**config.mk**
```make
export PLATFORM = asap7
export DESIGN_NAME = ahb3lite_ifetch
export DESIGN_NICKNAME = d
export VERILOG_FILES = /design/src/rtl/ahb3lite_ifetch.sv
export SDC_FILE = /design/constraint.sdc
export NUM_CORES = 1
export LEC_CHECK = 0
export ABC_AREA = 1
export BUFFER_PORTS_ARGS = -buffer_cell BUFx2_ASAP7_75t_R
export CAP_MARGIN = 0
export CORE_UTILIZATION = 64
export CORNER = WC
export DETAILED_ROUTE_END_ITERATION = 10
export PLACE_DENSITY_LB_ADDON = 0.25
export SYNTH_ARGS = -nofsm -noshare
export SYNTH_HDL_FRONTEND = slang
export SYNTH_SLANG_ARGS = --single-unit
```
**constraint.sdc**
```tcl
# times in ps, capacitances in fF
create_clock -name HCLK -period 1910 [get_ports HCLK]
set_clock_uncertainty 5 [all_clocks]
set_input_delay 0 -clock HCLK [delete_from_list [all_inputs] [get_ports HCLK]]
set_output_delay 0 -clock HCLK [all_outputs]
set_load 1 [all_outputs]
```
**src/rtl/ahb3lite_ifetch.sv**
```systemverilog
// AHB3-Lite instruction fetch master feeding a DEPTH-entry prefetch FIFO.
// state | meaning
// RUN   | fetching, address phases issued while credit remains
// HOLD  | credit exhausted, HTRANS held IDLE
// ERR   | bus error returned, fetching stopped until flush_i
module ahb3lite_ifetch #(
    parameter int                    HADDR_SIZE = 32,
    parameter int                    HDATA_SIZE = 32,
    parameter int                    DEPTH      = 4,
    parameter logic [HADDR_SIZE-1:0] RESET_PC   = '0
) (
    input  logic                  HCLK,
    input  logic                  HRESETn,
    output logic [HADDR_SIZE-1:0] HADDR,
    output logic [1:0]            HTRANS,
    output logic                  HWRITE,
    output logic [2:0]            HSIZE,
    output logic [2:0]            HBURST,
    output logic [3:0]            HPROT,
    output logic [HDATA_SIZE-1:0] HWDATA,
    input  logic [HDATA_SIZE-1:0] HRDATA,
    input  logic                  HREADY,
    input  logic                  HRESP,
    input  logic                  flush_i,
    input  logic [HADDR_SIZE-1:0] flush_pc_i,
    output logic [HDATA_SIZE-1:0] inst_o,
    output logic [HADDR_SIZE-1:0] inst_pc_o,
    output logic                  inst_err_o,
    output logic                  inst_valid_o,
    input  logic                  inst_ready_i
);
    localparam int PW = $clog2(DEPTH);
    localparam int CW = $clog2(DEPTH + 1);
    localparam logic [HADDR_SIZE-1:0] BYTES = HADDR_SIZE'(HDATA_SIZE / 8);
    localparam logic [1:0] TR_IDLE   = 2'b00;
    localparam logic [1:0] TR_NONSEQ = 2'b10;
    localparam logic [1:0] TR_SEQ    = 2'b11;

    typedef enum logic [1:0] {RUN, HOLD, ERR} state_t;

    state_t                  state;
    logic [1:0]              htrans_q;
    logic [HADDR_SIZE-1:0]   haddr_q, next_pc, flush_pc, d_pc, tgt_pc;
    logic                    flush_pend, d_valid, d_disc;
    logic [HDATA_SIZE-1:0]   mem_data [DEPTH];
    logic [HADDR_SIZE-1:0]   mem_pc   [DEPTH];
    logic                    mem_err  [DEPTH];
    logic [PW-1:0]           wptr, rptr;
    logic [CW-1:0]           count, count_n;
    logic [CW:0]             inflight;
    logic                    pop, a_valid, redirect, wr, wr_err, err_first;
    logic                    d_valid_n, credit, issue, nonseq_n;

    assign HADDR  = haddr_q;
    assign HTRANS = htrans_q;
    assign HWRITE = 1'b0;
    assign HSIZE  = 3'($clog2(HDATA_SIZE / 8));
    assign HBURST = 3'b001;
    assign HPROT  = 4'b0000;
    assign HWDATA = '0;

    assign inst_valid_o = (count != '0);
    assign inst_o       = mem_data[rptr];
    assign inst_pc_o    = mem_pc[rptr];
    assign inst_err_o   = inst_valid_o && mem_err[rptr];

    assign pop       = inst_valid_o && inst_ready_i;
    assign a_valid   = htrans_q[1];
    assign redirect  = flush_i || flush_pend;
    assign tgt_pc    = flush_i ? flush_pc_i : (flush_pend ? flush_pc : next_pc);
    assign wr        = HREADY && d_valid && !d_disc && !flush_i;
    assign wr_err    = wr && HRESP;
    // First cycle of the two-cycle ERROR response: cancel the pending address.
    assign err_first = !HREADY && d_valid && !d_disc && HRESP && !flush_i;
    assign d_valid_n = HREADY ? a_valid : d_valid;
    assign count_n   = flush_i ? '0 : count + CW'(wr) - CW'(pop);
    assign inflight  = {1'b0, count_n} + (CW+1)'(d_valid_n);
    assign credit    = inflight < (CW+1)'(DEPTH);
    assign issue     = HREADY && credit && !wr_err && (state != ERR || flush_i);
    assign nonseq_n  = redirect || !a_valid || (tgt_pc[9:0] == 10'd0);

    always_ff @(posedge HCLK) begin
        if (wr) begin
            mem_data[wptr] <= HRESP ? '0 : HRDATA;
            mem_pc[wptr]   <= d_pc;
            mem_err[wptr]  <= HRESP;
        end
    end

    always_ff @(posedge HCLK or negedge HRESETn) begin
        if (!HRESETn) begin
            state      <= RUN;
            htrans_q   <= TR_IDLE;
            haddr_q    <= RESET_PC;
            next_pc    <= RESET_PC;
            flush_pend <= 1'b0;
            flush_pc   <= RESET_PC;
            d_valid    <= 1'b0;
            d_disc     <= 1'b0;
            d_pc       <= RESET_PC;
            wptr       <= '0;
            rptr       <= '0;
            count      <= '0;
        end else begin
            count <= count_n;
            if (flush_i) begin
                wptr <= '0;
                rptr <= '0;
            end else begin
                if (wr)  wptr <= wptr + 1'b1;
                if (pop) rptr <= rptr + 1'b1;
            end

            if (HREADY) begin
                d_valid <= a_valid;
                d_pc    <= haddr_q;
                d_disc  <= flush_i || flush_pend || wr_err;
            end else if (flush_i) begin
                d_disc <= 1'b1;
            end

            if (HREADY) begin
                if (issue) begin
                    htrans_q   <= nonseq_n ? TR_NONSEQ : TR_SEQ;
                    haddr_q    <= tgt_pc;
                    next_pc    <= tgt_pc + BYTES;
                    flush_pend <= 1'b0;
                end else begin
                    htrans_q <= TR_IDLE;
                    if (flush_i) begin
                        flush_pend <= 1'b1;
                        flush_pc   <= flush_pc_i;
                    end
                end
            end else begin
                if (err_first) htrans_q <= TR_IDLE;
                if (flush_i) begin
                    flush_pend <= 1'b1;
                    flush_pc   <= flush_pc_i;
                end
            end

            if (flush_i)
                state <= RUN;
            else if (err_first || wr_err)
                state <= ERR;
            else if (state != ERR && HREADY)
                state <= issue ? RUN : HOLD;
        end
    end
endmodule

```
== After elaboration in Yosys (flattened, before gate mapping) ==
Memory sizes are Yosys's and may differ from the RTL's.
Index checks and enable logic that the tools add are counted.

* Memories: 3
* Input port bits: 70
* Register bits: 142
* RAM bits: 260

{| class="wikitable"
|+ Memories
! memory !! words !! width !! read ports !! clocked after Yosys merged registers in !! write ports !! line !! RTL
|-
| mem_data || 4 || 32 || 1 || 0 || 1 || 45 || <nowiki>logic [HDATA_SIZE-1:0] mem_data [DEPTH];</nowiki>
|-
| mem_pc || 4 || 32 || 1 || 0 || 1 || 46 || <nowiki>logic [HADDR_SIZE-1:0] mem_pc [DEPTH];</nowiki>
|-
| mem_err || 4 || 1 || 1 || 0 || 1 || 47 || <nowiki>logic mem_err [DEPTH];</nowiki>
|}

* Muxes and demuxes: 27
* $lt $le $gt $ge: 1
* $add $sub $neg: 6
* Eq/ne operators: 2
* Reductions and logical operators: 33

{| class="wikitable"
|+ Operators with widths
! operator !! number
|-
| $mux W32 || 6
|-
| $add A32 B3 Y32 const B || 1
|-
| $mux W2 || 10
|-
| $logic_and A1 B1 Y1 || 14
|-
| $logic_not A10 Y1 || 1
|-
| $mux W1 || 10
|-
| $reduce_bool A2 Y1 || 4
|-
| $logic_or A1 B1 Y1 || 6
|-
| $reduce_bool A3 Y1 || 2
|-
| $logic_not A1 Y1 || 5
|-
| $add A2 B1 Y2 const B || 2
|-
| $add A3 B1 Y4 || 1
|-
| $lt A4 B3 Y1 const B || 1
|-
| $ne A2 B2 Y1 const B || 2
|-
| $add A3 B1 Y3 || 1
|-
| $mux W3 || 1
|-
| $sub A3 B1 Y3 || 1
|-
| $reduce_and A2 Y1 || 1
|}

== Logic depth before layout (Yosys ltp) ==
Gate-level depths: netlist (run 1).

* Depth in word-level cells: 15
* Depth in mapped cells: 16

== Worst setup path after synthesis (run 1) ==
Ideal clock, no wire load.

* Path type: register -> register
* Start: register count[1]
* End: register next_pc[19]
* Required time: 1866.0 ps
* Stages on the path, launching flop included: 14
* Arrival: 605.9 ps
* Clock period less this slack: 650.0 ps
* Path slack: 1260.0 ps
* Cell sequence: DFFASRHQNx1 > NAND2x1 > OAI21x1 > XOR2x2 > NAND2x1 > FAx1 > INVx1 > AND2x2 > OR3x1 > INVx2 > NOR2x1 > BUFx3 > BUFx3 > OAI22x1

* Word-level cells in the longest chain between the ends: 10
* Elaborated cells between the ends (all ways): 11

{| class="wikitable"
|+ RTL lines
! what !! line !! RTL
|-
| start: declaration || 49 || <nowiki>logic [CW-1:0] count, count_n;</nowiki>
|-
| start signal: assignment || 105 || <nowiki>count <= count_n;</nowiki>
|-
| parallel branches: the longest is 2 deep, another holds $add A3 B1 Y3 || n/a ||
|-
| $sub A3 B1 Y3 (*) || 76 || <nowiki>assign count_n = flush_i ? '0 : count + CW'(wr) - CW'(pop);</nowiki>
|-
| $mux W3 (*) || 76 ||
|-
| via count_n[2] || 49 ||
|-
| $add A3 B1 Y4 (*) || 77 || <nowiki>assign inflight = {1'b0, count_n} + (CW+1)'(d_valid_n);</nowiki>
|-
| $lt A4 B3 Y1 (*) || 78 || <nowiki>assign credit = inflight < (CW+1)'(DEPTH);</nowiki>
|-
| $logic_and A1 B1 Y1 (*) (3 in a row) || 79 || <nowiki>assign issue = HREADY && credit && !wr_err && (state != ERR || flush_i);</nowiki>
|-
| $reduce_and A2 Y1 (no source line) (*) || n/a ||
|-
| end signal: assignment || 126 || <nowiki>next_pc <= tgt_pc + BYTES;</nowiki>
|-
| end: declaration || 43 || <nowiki>logic [HADDR_SIZE-1:0] haddr_q, next_pc, flush_pc, d_pc, tgt_pc;</nowiki>
|}

Mark *: on every way through the listed nets, which the timed path passes.
A chain may end at the register's enable or synchronous reset.

== Worst setup path after layout (run 1) ==
* Start: register count[1]
* End: register flush_pc[12]

* Word-level cells in the longest chain between the ends: 10
* Elaborated cells between the ends (all ways): 11

{| class="wikitable"
|+ RTL lines
! what !! line !! RTL
|-
| parallel branches: the longest is 2 deep, another holds $add A3 B1 Y3 || n/a ||
|-
| $sub A3 B1 Y3 (*) || 76 ||
|-
| $mux W3 (*) || 76 ||
|-
| via count_n[1] || 49 ||
|-
| $add A3 B1 Y4 (*) || 77 ||
|-
| $lt A4 B3 Y1 (*) || 78 ||
|-
| $logic_and A1 B1 Y1 (*) (3 in a row) || 79 ||
|-
| $ne A2 B2 Y1 (no source line) (*) || n/a ||
|-
| end signal: assignment || 132 || <nowiki>flush_pc <= flush_pc_i;</nowiki>
|-
| end signal: assignment || 139 || <nowiki>flush_pc <= flush_pc_i;</nowiki>
|-
| end: declaration || 43 ||
|}

Marked as above.

==> flow_summary_export.csv, run 1 <==
group,metric,value,unit
status,status,"finished clean",
critical_path,arrival,986,ps
sta,finalCritPeriodShare,45.53,%
logic_synthesis,synthTopCellsByArea,"DFFHQNx1 (27%), DFFASRHQNx1 (19%), AO21x1 (15%)",
pwr,power.density,2313,mW/mm²
clocking,cts_tree,"built",
floorplanning,core_area,434.5,µm²
drt,wl_per_cell,2.122,µm
final_layout,final_cells,2982,
drt,via_per_inst,7.127,
global_routing,gr-total-overflow,0,
floorplanning,io_pins,213,
clocking,cts_hold_buf,433,
drt,drc,0,
drt,postRouteAntennaNets,0,
critical_path,required,2026,ps
final_layout,fin_util,77.62,%
clocking,root_buffer,"BUFx4",
critical_path,reg2reg_to,"flush_pc[12]",
floorplanning,start_util,64.77,%
logic_synthesis,netlist_area,281.4,µm²
clocking,cts_setup_buffers,0,
min_path,hold_end,"flush_pc[24]",
critical_path,worstSetupPathType,"reg -> reg",
clocking,cts_sinks,400,
logic_synthesis,synthAdderAreaFrac,0.07254,%
final_layout,fillers,2011,
sta,final-setup-viol-count,0,
critical_path,slowest_stage,"BUFx3",
critical_path,endpoint_kind,"flip-flop",
logic_synthesis,synth_compound_area_share,25.56,%
critical_path,critical_path.top_delay_family,"simple AND/OR/NAND/NOR gates",
critical_path,cp-startpoint,"count[1]",
critical_path,cp_cell_sequence,"NAND2x1, OAI21x1, XOR2x2, NAND2x1, FAx1, AND2x2, AND2x2, INVx1, OAI21x1, NAND2x1, BUFx3, OA21x2, BUFx2",
critical_path,crit_path_max_incr_delay,133,ps
min_path,hp-class,"in -> reg",
placed_design,place_hpwl,3536,µm
clocking,clock_path_buffers,3,
placed_design,pre_cts_ws,1018,ps
clocking,htree_levels,2,
sta,final_max_slew_viol_count,0,
final_layout,antennaDiodeCount,0,
final_layout,syn_to_final_growth,19.84,%
drt,via_count,21252,
sta,fin_ws,1040,ps
logic_synthesis,synth_cell_type_count,41,
critical_path,critPathMostFrequentCell,"NAND2x1",
sta,rsz0062_at_grt,"false",
global_routing,grt_max_degree,105,
sta,setup_tns,0,ps
logic_synthesis,post-synth-top-area-cell,"DFFHQNx1",
pwr,peakVddDrop,1.199,mV
critical_path,ff2ff_path_depth,13,
global_routing,grt_pass1_vias,20014,
clocking,clk_latency,158,ps
sta,relSlewSlack,7.219,%
global_routing,track_usage,14.23,%
drt,first_pass_iters,4,
min_path,hold_path_depth,7,
min_path,worstHoldStart,"flush_pc_i[24]",
logic_synthesis,synth_warnings,1,
critical_path,path_buf_inv,3,
logic_synthesis,synth_seq_cells,400,
logic_synthesis,syn_avg_cell_area,0.1321,µm²
sta,tightest_slew,296.9,ps
drt,drt-total-wl,6328,µm
final_layout,final_common_cell,"BUFx2",
logic_synthesis,synth_comb_area_leader,"compound AO/OA/AOI/OAI gates",
floorplanning,rows,77,
logic_synthesis,syn_inst,2130,
pwr,finalPower,0.7800,mW
logic_synthesis,synthXorXnorAreaFrac,1.145,%
placed_design,place_congestion,0.5647,
sta,clock.fmax,1150,MHz
floorplanning,fp.dieH,22.97,µm
clocking,path_clk_slew,24,ps
global_routing,grt_pass1_wl,9958,µm
logic_synthesis,synth_top_area_share,26.94,%
critical_path,r2r_start,"count[1]",
clocking,cts_made_buffers,48,
critical_path,r2r_setup_slack,1040,ps
pwr,p_leak,3631,nW
critical_path,critPathLaunchType,"flip-flop",
logic_synthesis,ys_seq_area_share,45.80,%
sta,finalCriticalPeriod,869.6,ps
floorplanning,die_area,527.6,µm²
drt,dr.first_iter.drc_count,592,
sta,hold_violations,0,
final_layout,drive_above_1_share,29.46,%
logic_synthesis,synth-simple-area-share,19.03,%
placed_design,dp.cells,2457,
final_layout,layout_common_cells,"BUFx2 (622), AO21x1 (487), DFFHQNx1 (260)",
final_layout,fin_nets,2866,
floorplanning,die_w,22.97,µm
placed_design,port_buffers,169,
critical_path,crit_fanout,45,
flow_run,drv_cap,0,
## cell usage after synthesis, drive strengths merged
master     number
AO21          488
NOR2          263
DFFHQN        260
BUF           198
INV           175
OAI21         170
DFFASRHQN     140
OR3           137
NAND2         136
OA21           45
AND3           19
XOR2           17
AOI21          15
OR2            15
AND2           13
OAI22           9
NOR3            6
AOI22           5
AO22            4
NAND3           4
XNOR2           3
OA22            2
AND4            1
AND5            1
AOI211          1
FA              1
TIEHI           1
TIELO           1
## worst min-delay path, stage by stage
cell and delay, ps:
BUFx2 23, BUFx2 26, BUFx2 27, BUFx2 27, BUFx2 29, OA21x2 36, BUFx2 26
## flip-flops by register name, summed over array words and instances, names as in the netlist, 3 cells and up
signal,cells
HADDR,32
mem_err,4
d_pc,32
mem_pc,128
next_pc,30
flush_pc,32
count,3
mem_data,128
## routing by layer
layer,global-route usage [%],wire (µm),up-vias
M7,0,0,-
M6,0,0,0
M5,3.109,212,0
M4,3.325,789,234
M3,30.36,3218,1616
M2,32.58,2108,11282
M1,-,-,8120
## stage by stage
stage	hold WS, ps	cell area (µm²)
after floorplan	-33.25	289.3
after global placement	29.82	292.7
after detailed placement	30.92	292.7
after CTS	0.3989	336.6
after global routing	-0.04510	337.3
final	11.97	337.3
## power by group
group	total [mW]	switching (mW)	internal (mW)
clock network	0.159	0.0692	0.0899
logic	0.308	0.153	0.153
registers	0.312	0.0372	0.274
## logic make-up (layout without fill, tap and decap cells)
kind of cell,count (synthesis),count (layout)
compound gates,739,739
xor+xnor,20,20
fa+ha+maj,1,1
buf+inv,373,890
flops,400,400
other cells,2,183
simple gates,595,595
## worst max-delay path by stage
stage / to / slack, ps / cells after the start
finish: flush_pc[12] / 1040 / 13
global route: flush_pc[12] / 1004 / 14
CTS: flush_pc[8] / 1059 / 14
detailed placement: flush_pc[8] / 1018 / 14
global placement: flush_pc[11] / 1027 / 14
floorplan: next_pc[19] / 1260 / 13
## final cells by class
type / count / area (µm²) / area share (%)
clock buffer: 78 / 11.77 / 3.489
clock inverter: 5 / 0.3353 / 0.09943
inverter: 175 / 7.975 / 2.365
multi-input combinational: 1355 / 128.9 / 38.22
sequential: 400 / 128.9 / 38.22
tap: 154 / 4.491 / 1.332
tie: 183 / 8.004 / 2.373
timing repair buffer: 632 / 46.89 / 13.90
Power figures use the tool's default switching activity.
==> inputs of run 2 (changes only) <==
--- a/config.mk
+++ b/config.mk
@@ -5,10 +5,10 @@
 export SDC_FILE = /design/constraint.sdc
 export NUM_CORES = 1
 export LEC_CHECK = 0
-export ABC_AREA = 1
+export ABC_AREA = 0
 export BUFFER_PORTS_ARGS = -buffer_cell BUFx2_ASAP7_75t_R
 export CAP_MARGIN = 0
-export CORE_UTILIZATION = 64
+export CORE_UTILIZATION = 54
 export CORNER = WC
 export DETAILED_ROUTE_END_ITERATION = 10
 export PLACE_DENSITY_LB_ADDON = 0.25
==> constraint.sdc (replaced) <==
# times in ps, capacitances in fF
create_clock -name HCLK -period 755 [get_ports HCLK]
set_clock_uncertainty 5 [all_clocks]
set_input_delay 0 -clock HCLK [delete_from_list [all_inputs] [get_ports HCLK]]
set_output_delay 0 -clock HCLK [all_outputs]
set_load 1 [all_outputs]
==> run 2 against run 1 <==
The run now ends with negative hold slack unresolved. Fmax grew 18%. Critical path type unchanged. Highest routed layer unchanged. Hold slack lost 16 ps. Clock-buffer cell count shrank 44. Sequential power increased to 2.6 times the previous value.
==> flow_summary_export.csv, run 2 <==
group,metric,value,unit
critical_path,worstSetupPathType,"reg -> reg",
critical_path,crit_fanout,25,
drt,first_pass_iters,5,
logic_synthesis,ys_seq_area_share,44.69,%
drt,drt-total-wl,6065,µm
global_routing,grt_max_degree,102,
logic_synthesis,synth_seq_cells,400,
critical_path,arrival,844,ps
pwr,peakVddDrop,2.544,mV
global_routing,grt_pass1_wl,9476,µm
sta,tightest_slew,273.0,ps
placed_design,pre_cts_ws,0.9019,ps
critical_path,endpoint_kind,"flip-flop",
clocking,cts_sinks,400,
floorplanning,fp.dieH,25.11,µm
min_path,hp-class,"in -> async",
floorplanning,die_area,630.5,µm²
logic_synthesis,synth_warnings,1,
drt,postRouteAntennaNets,0,
critical_path,cp_cell_sequence,"NAND3x1, AND2x2, XNOR2x2, OR2x2, FAx1, XOR2x2, XNOR2x2, NAND2x1, AND2x2, OA31x2, BUFx6f, BUFx10, AND4x1, AOI211x1",
sta,rsz0062_at_grt,"true",
clocking,cts_tree,"built",
clocking,clk_latency,134,ps
floorplanning,rows,85,
logic_synthesis,post-synth-top-area-cell,"DFFHQNx1",
drt,dr_wl_m3,2941,µm
floorplanning,start_util,54.50,%
global_routing,track_usage,11.28,%
logic_synthesis,yosysMostFrequentCell,"DFFHQNx1",
critical_path,critPathLaunchType,"flip-flop",
sta,clock.fmax,1361,MHz
clocking,clock_path_buffers,3,
final_layout,fin_nets,2698,
global_routing,gr-total-overflow,0,
logic_synthesis,syn_inst,2129,
drt,via_per_inst,7.194,
drt,drc,0,
status,status,"finished with violations",
critical_path,slowest_stage,"DFFASRHQNx1",
logic_synthesis,synthTopCellsByArea,"DFFHQNx1 (26%), DFFASRHQNx1 (18%), AO21x1 (7.9%)",
logic_synthesis,yosys_most_used_dff,"DFFHQNx1",
global_routing,grt_pass1_vias,18624,
placed_design,port_buffers,169,
sta,finalCriticalPeriod,734.9,ps
final_layout,layout_common_cells,"BUFx2 (469), DFFHQNx1 (260), AO21x1 (259)",
drt,wl_m4,551,µm
critical_path,crit_end,"next_pc[19]",
clocking,htree_levels,1,
drt,dr.first_iter.drc_count,428,
status,violations,"negative hold slack",
critical_path,ff2ff_path_depth,14,
final_layout,syn_to_final_growth,15.57,%
sta,relSlewSlack,14.67,%
pwr,power.density,6054,mW/mm²
placed_design,place_hpwl,3810,µm
logic_synthesis,synth_cell_type_count,41,
critical_path,r2r_start,"count[2]",
sta,fin_ws,20.05,ps
critical_path,cp-startpoint,"count[2]",
placed_design,place_congestion,0.5622,
critical_path,r2r_setup_slack,20,ps
floorplanning,core_area,529.2,µm²
logic_synthesis,syn_avg_cell_area,0.1355,µm²
drt,via_count,20236,
sta,final_max_slew_viol_count,0,
logic_synthesis,ys_top_cells_by_count,"DFFHQNx1 (260), AO21x1 (259), NAND2x1 (206)",
final_layout,drive_above_1_share,38.82,%
drt,drt-m2-wl,2429,µm
logic_synthesis,netlist_area,288.4,µm²
clocking,path_clk_slew,25,ps
critical_path,reg2reg_to,"next_pc[19]",
critical_path,crit_path_max_incr_delay,99,ps
final_layout,final_common_cell,"BUFx2",
final_layout,biggestRegsByFlops,"mem_data x128, mem_pc x128",
pwr,p_leak,3801,nW
floorplanning,die_w,25.11,µm
clocking,root_buffer,"BUFx8",
sta,finalCritPeriodShare,97.34,%
logic_synthesis,async_flop_share,35.00,%
critical_path,required,864,ps
logic_synthesis,synth_top_area_share,26.29,%
sta,hold_violations,4,
sta,whs,-3.808,ps
floorplanning,io_pins,213,
clocking,cts_made_buffers,23,
sta,final-setup-viol-count,0,
drt,wl_per_cell,2.156,µm
drt,dr.max_layer_used,"M5",
flow_run,drv_cap,0,
final_layout,antennaDiodeCount,0,
[run 2: critical path, delay by kind of cell, from the launching register on]
family	cells	cell delay, ps
and+or+nand+nor	6	248
xor gates and xnor gates	3	162
adders and majority gates	1	36
buffers and inverters	2	90
DFF	1	99
AOI/OAI and AO/OA	2	63
[run 2: power by group]
part | internal [mW] | switching, mW
clock | 0.206 | 0.171
sequential | 0.699 | 0.110
combinational | 0.436 | 0.392
[run 2: final cells by class]
type	count	area, µm²
Clock buffer	34	9.244
Timing Repair Buffer	492	37.05
Multi-Input combinational cell	1395	138.6
Tap cell	170	4.957
Clock inverter	7	0.5978
Tie cell	183	8.004
Inverter	132	5.919
Fill cell	2629	195.9
Sequential cell	400	128.9
[run 2: per-stage QoR]
| step | cell area (µm²) | total power [mW] | util, % | TNS (ps) | std cells |
|---|---|---|---|---|---|
| after CTS | 332.9 | 2.021 | 62.90 | 0 | 2808 |
| after detailed placement | 302.5 | 1.626 | 57.16 | 0 | 2489 |
| after global placement | 302.5 | 1.617 | 57.16 | 0 | 2489 |
| final | 333.3 | 2.018 | 62.98 | 0 | 2813 |
| after floorplan | 296.3 | 1.435 | - | 0 | 2310 |
| after global routing | 333.3 | 2.086 | 62.98 | -5.935 | 2813 |
[run 2: worst min-delay path by stage]
stage,to,slack (ps)
5_1_grt,mem_data[0][25],0.1
2_1_floorplan,HADDR[0],-33
3_3_place_gp,flush_pc[11],32
4_1_cts,mem_data[0][27],0.03
6_report,flush_pc[11],-4
3_5_place_dp,flush_pc[12],31
[run 2: what timing repair did]
item,CTS,global route
endpoints found under the hold margin,337,8
gates cloned,1,0
setup buffers,0,2
hold buffers,277,3
endpoints found under the setup margin,2,29
[run 2: kinds of logic (layout without fill, tap and decap cells)]
family                     count (synthesis)  count (layout)  share of synthesized area [%]
and+or+nand+nor                          698             698                          21.43
adders and majority gates                  1               1                        0.07078
other                                      2             183                        0.03033
buffers and inverters                    333             665                          7.290
xor gates and xnor gates                  18              18                          1.006
AOI/OAI and AO/OA                        677             678                          25.48
DFF                                      400             400                          44.69
[run 2: metal layers]
layer	global-route usage [%]	up-vias
M1	-	7807
M6	0	0
M3	22.73	1103
M5	1.991	0
M2	28.26	11153
M7	0	-
M4	2.025	173
==> inputs of run 3 (changes only) <==
--- a/config.mk
+++ b/config.mk
@@ -11,7 +11,8 @@
 export CORE_UTILIZATION = 54
 export CORNER = WC
 export DETAILED_ROUTE_END_ITERATION = 10
-export PLACE_DENSITY_LB_ADDON = 0.25
+export MAX_ROUTING_LAYER = M5
+export PLACE_DENSITY = 0.78
 export SYNTH_ARGS = -nofsm -noshare
 export SYNTH_HDL_FRONTEND = slang
 export SYNTH_SLANG_ARGS = --single-unit
==> run 3 against run 2 <==
Fmax rose by 0.49%. Via count rose by 0.79%. Critical path type unchanged. Non-clock buffer count rose by 52. Largest cell class unchanged. Die area did not move. The run still ends with negative hold slack unresolved. Design area rose by 1.0%. Hold slack improved by 1.4 ps.
==> flow_summary_export.csv, run 3 (synthesis gave the netlist of run 2 again) <==
group,metric,value,unit
final_layout,final_common_cell,"BUFx2",
global_routing,grt_pass1_wl,9728,µm
drt,wl_per_cell,2.138,µm
global_routing,grt_max_degree,99,
clocking,root_buffer,"BUFx8",
floorplanning,start_util,54.50,%
critical_path,crit_path_max_incr_delay,104,ps
clocking,htree_levels,1,
pwr,power.density,6036,mW/mm²
floorplanning,io_pins,213,
pwr,comb_power_share,41.8,%
critical_path,cp_cell_sequence,"NAND3x1, AND2x2, XNOR2x2, OR2x2, FAx1, XOR2x2, XNOR2x2, NAND2x1, AND2x2, OA31x2, BUFx6f, BUFx4f, NAND2x1, OA21x2",
pwr,power.switching,0.6873,mW
clocking,clock_path_buffers,3,
sta,setup_tns,0,ps
critical_path,critical_path.top_delay_family,"simple AND/OR/NAND/NOR gates",
sta,fin_ws,23.61,ps
drt,drt-total-wl,6125,µm
final_layout,antennaDiodeCount,0,
sta,finalCritPeriodShare,96.87,%
pwr,seq_power_share,39.9,%
floorplanning,core_area,529.2,µm²
sta,tightest_slew,287.8,ps
drt,postRouteAntennaNets,0,
flow_run,drv_cap,0,
critical_path,arrival,829,ps
status,status,"finished with violations",
final_layout,layout_common_cells,"BUFx2 (520), DFFHQNx1 (260), AO21x1 (259)",
final_layout,fillers,2593,
placed_design,pre_cts_ws,24.66,ps
pwr,peakVddDrop,2.237,mV
critical_path,slowest_stage,"DFFASRHQNx1",
floorplanning,rows,85,
pwr,finalPower,2.033,mW
drt,via_per_inst,7.119,
floorplanning,fp.dieH,25.11,µm
critical_path,path_buf_inv,2,
clocking,cts_sinks,400,
drt,via_count,20396,
clocking,cts_made_buffers,23,
critical_path,critPathLaunchType,"flip-flop",
final_layout,fin_util,63.63,%
critical_path,crit_fanout,19,
sta,whs,-2.377,ps
placed_design,place_congestion,0.6025,
final_layout,syn_to_final_growth,16.76,%
sta,final-setup-viol-count,0,
drt,drc,0,
min_path,hp-class,"in -> async",
critical_path,worstSetupPathType,"reg -> reg",
final_layout,fin_nets,2749,
status,violations,"negative hold slack",
placed_design,port_buffers,169,
sta,rsz0062_at_grt,"false",
critical_path,required,852,ps
sta,clock.fmax,1367,MHz
drt,dr.first_iter.drc_count,300,
global_routing,gr-total-overflow,0,
global_routing,track_usage,15.00,%
final_layout,drive_above_1_share,40.00,%
final_layout,biggestRegsByFlops,"mem_data x128, mem_pc x128",
clocking,clk_latency,137,ps
sta,finalCriticalPeriod,731.4,ps
sta,hold_violations,12,
pwr,clkPwrFrac,18.3,%
placed_design,place_hpwl,3842,µm
clocking,path_clk_slew,25,ps
pwr,switching_share,33.81,%
pwr,p_int,1.341,mW
critical_path,endpoint_kind,"flip-flop",
sta,relSlewSlack,10.06,%
clocking,cts_tree,"built",
sta,final_max_slew_viol_count,0,
floorplanning,die_w,25.11,µm
global_routing,grt_pass1_vias,19230,
drt,first_pass_iters,4,
floorplanning,die_area,630.5,µm²
pwr,p_leak,3848,nW
==> run 3: cell types whose count changed in the layout (fill, tap and decap cells not counted), sizes merged <==
cell / change
BUF: +48
INV: +5
AO31: -1
==> run 3: power groups by stage <==
stage	sequential (mW)	clock, mW	combinational (mW)
6_report	0.812	0.372	0.849
5_1_grt	0.819	0.387	0.894
4_1_cts	0.811	0.373	0.848
3_5_place_dp	0.824	0	0.804
3_3_place_gp	0.823	0	0.793
2_1_floorplan	0.806	0	0.629
==> run 3: layout make-up <==
type | instances | area (µm²) | share of cell area, %
timing repair buffer | 544 | 40.91 | 12.15
sequential | 400 | 128.9 | 38.28
tap | 170 | 4.957 | 1.472
clock inverter | 12 | 1.196 | 0.3551
tie | 183 | 8.004 | 2.377
inverter | 132 | 5.919 | 1.758
multi-input combinational | 1394 | 138.4 | 41.10
clock buffer | 30 | 8.456 | 2.511
==> run 3: layer usage <==
layer | GRT usage (%) | vias to the layer above | wire length [µm]
M7 | - | - | 0
M6 | - | 0 | 0
M4 | 1.995 | 184 | 518
M1 | - | 7908 | -
M2 | 27.59 | 11228 | 2345
M5 | 1.915 | 0 | 161
M3 | 24.39 | 1076 | 3099
==> run 3: worst reg2reg max path, stage delays in order, from the launching register on <==
cell,delay [ps]
DFFASRHQNx1,104
NAND3x1,41
AND2x2,48
XNOR2x2,65
OR2x2,41
FAx1,33
XOR2x2,50
XNOR2x2,44
NAND2x1,19
AND2x2,39
OA31x2,47
BUFx6f,43
BUFx4f,55
NAND2x1,28
OA21x2,35
==> run 3: final timing paths <==
| path | slack, ps | start | endpoint | cells after the start |
|---|---|---|---|---|
| setup / recovery | 24 | count[2] | HADDR[31] | 14 |
| hold / removal | -2 | HRESETn | HTRANS[0] | 5 |
| setup reg to reg | 24 | count[2] | HADDR[31] | 14 |
| hold reg to reg | 72 | mem_pc[1][7] | mem_pc[1][7] | 1 |
| max in group asynchronous | 658 | HRESETn | flush_pc[7] | 5 |
| min in group HCLK | 4 | HRDATA[27] | mem_data[1][27] | 6 |
==> run 3: metrics by stage <==
step / area [µm²] / instances / hold slack (ps)
after floorplan: 296.3 / 2310 / -33.25
after global placement: 302.3 / 2487 / 9.672
after detailed placement: 302.3 / 2487 / 10.32
after CTS: 336.6 / 2863 / 0.1748
after global routing: 336.7 / 2865 / 0.02422
final: 336.7 / 2865 / -2.377
==> run 3: what timing repair did <==
action                                  CTS  global route
hold buffers                            334             1
setup buffers                             0             1
endpoints found under the setup margin    0             9
hold endpoints to repair                307             3
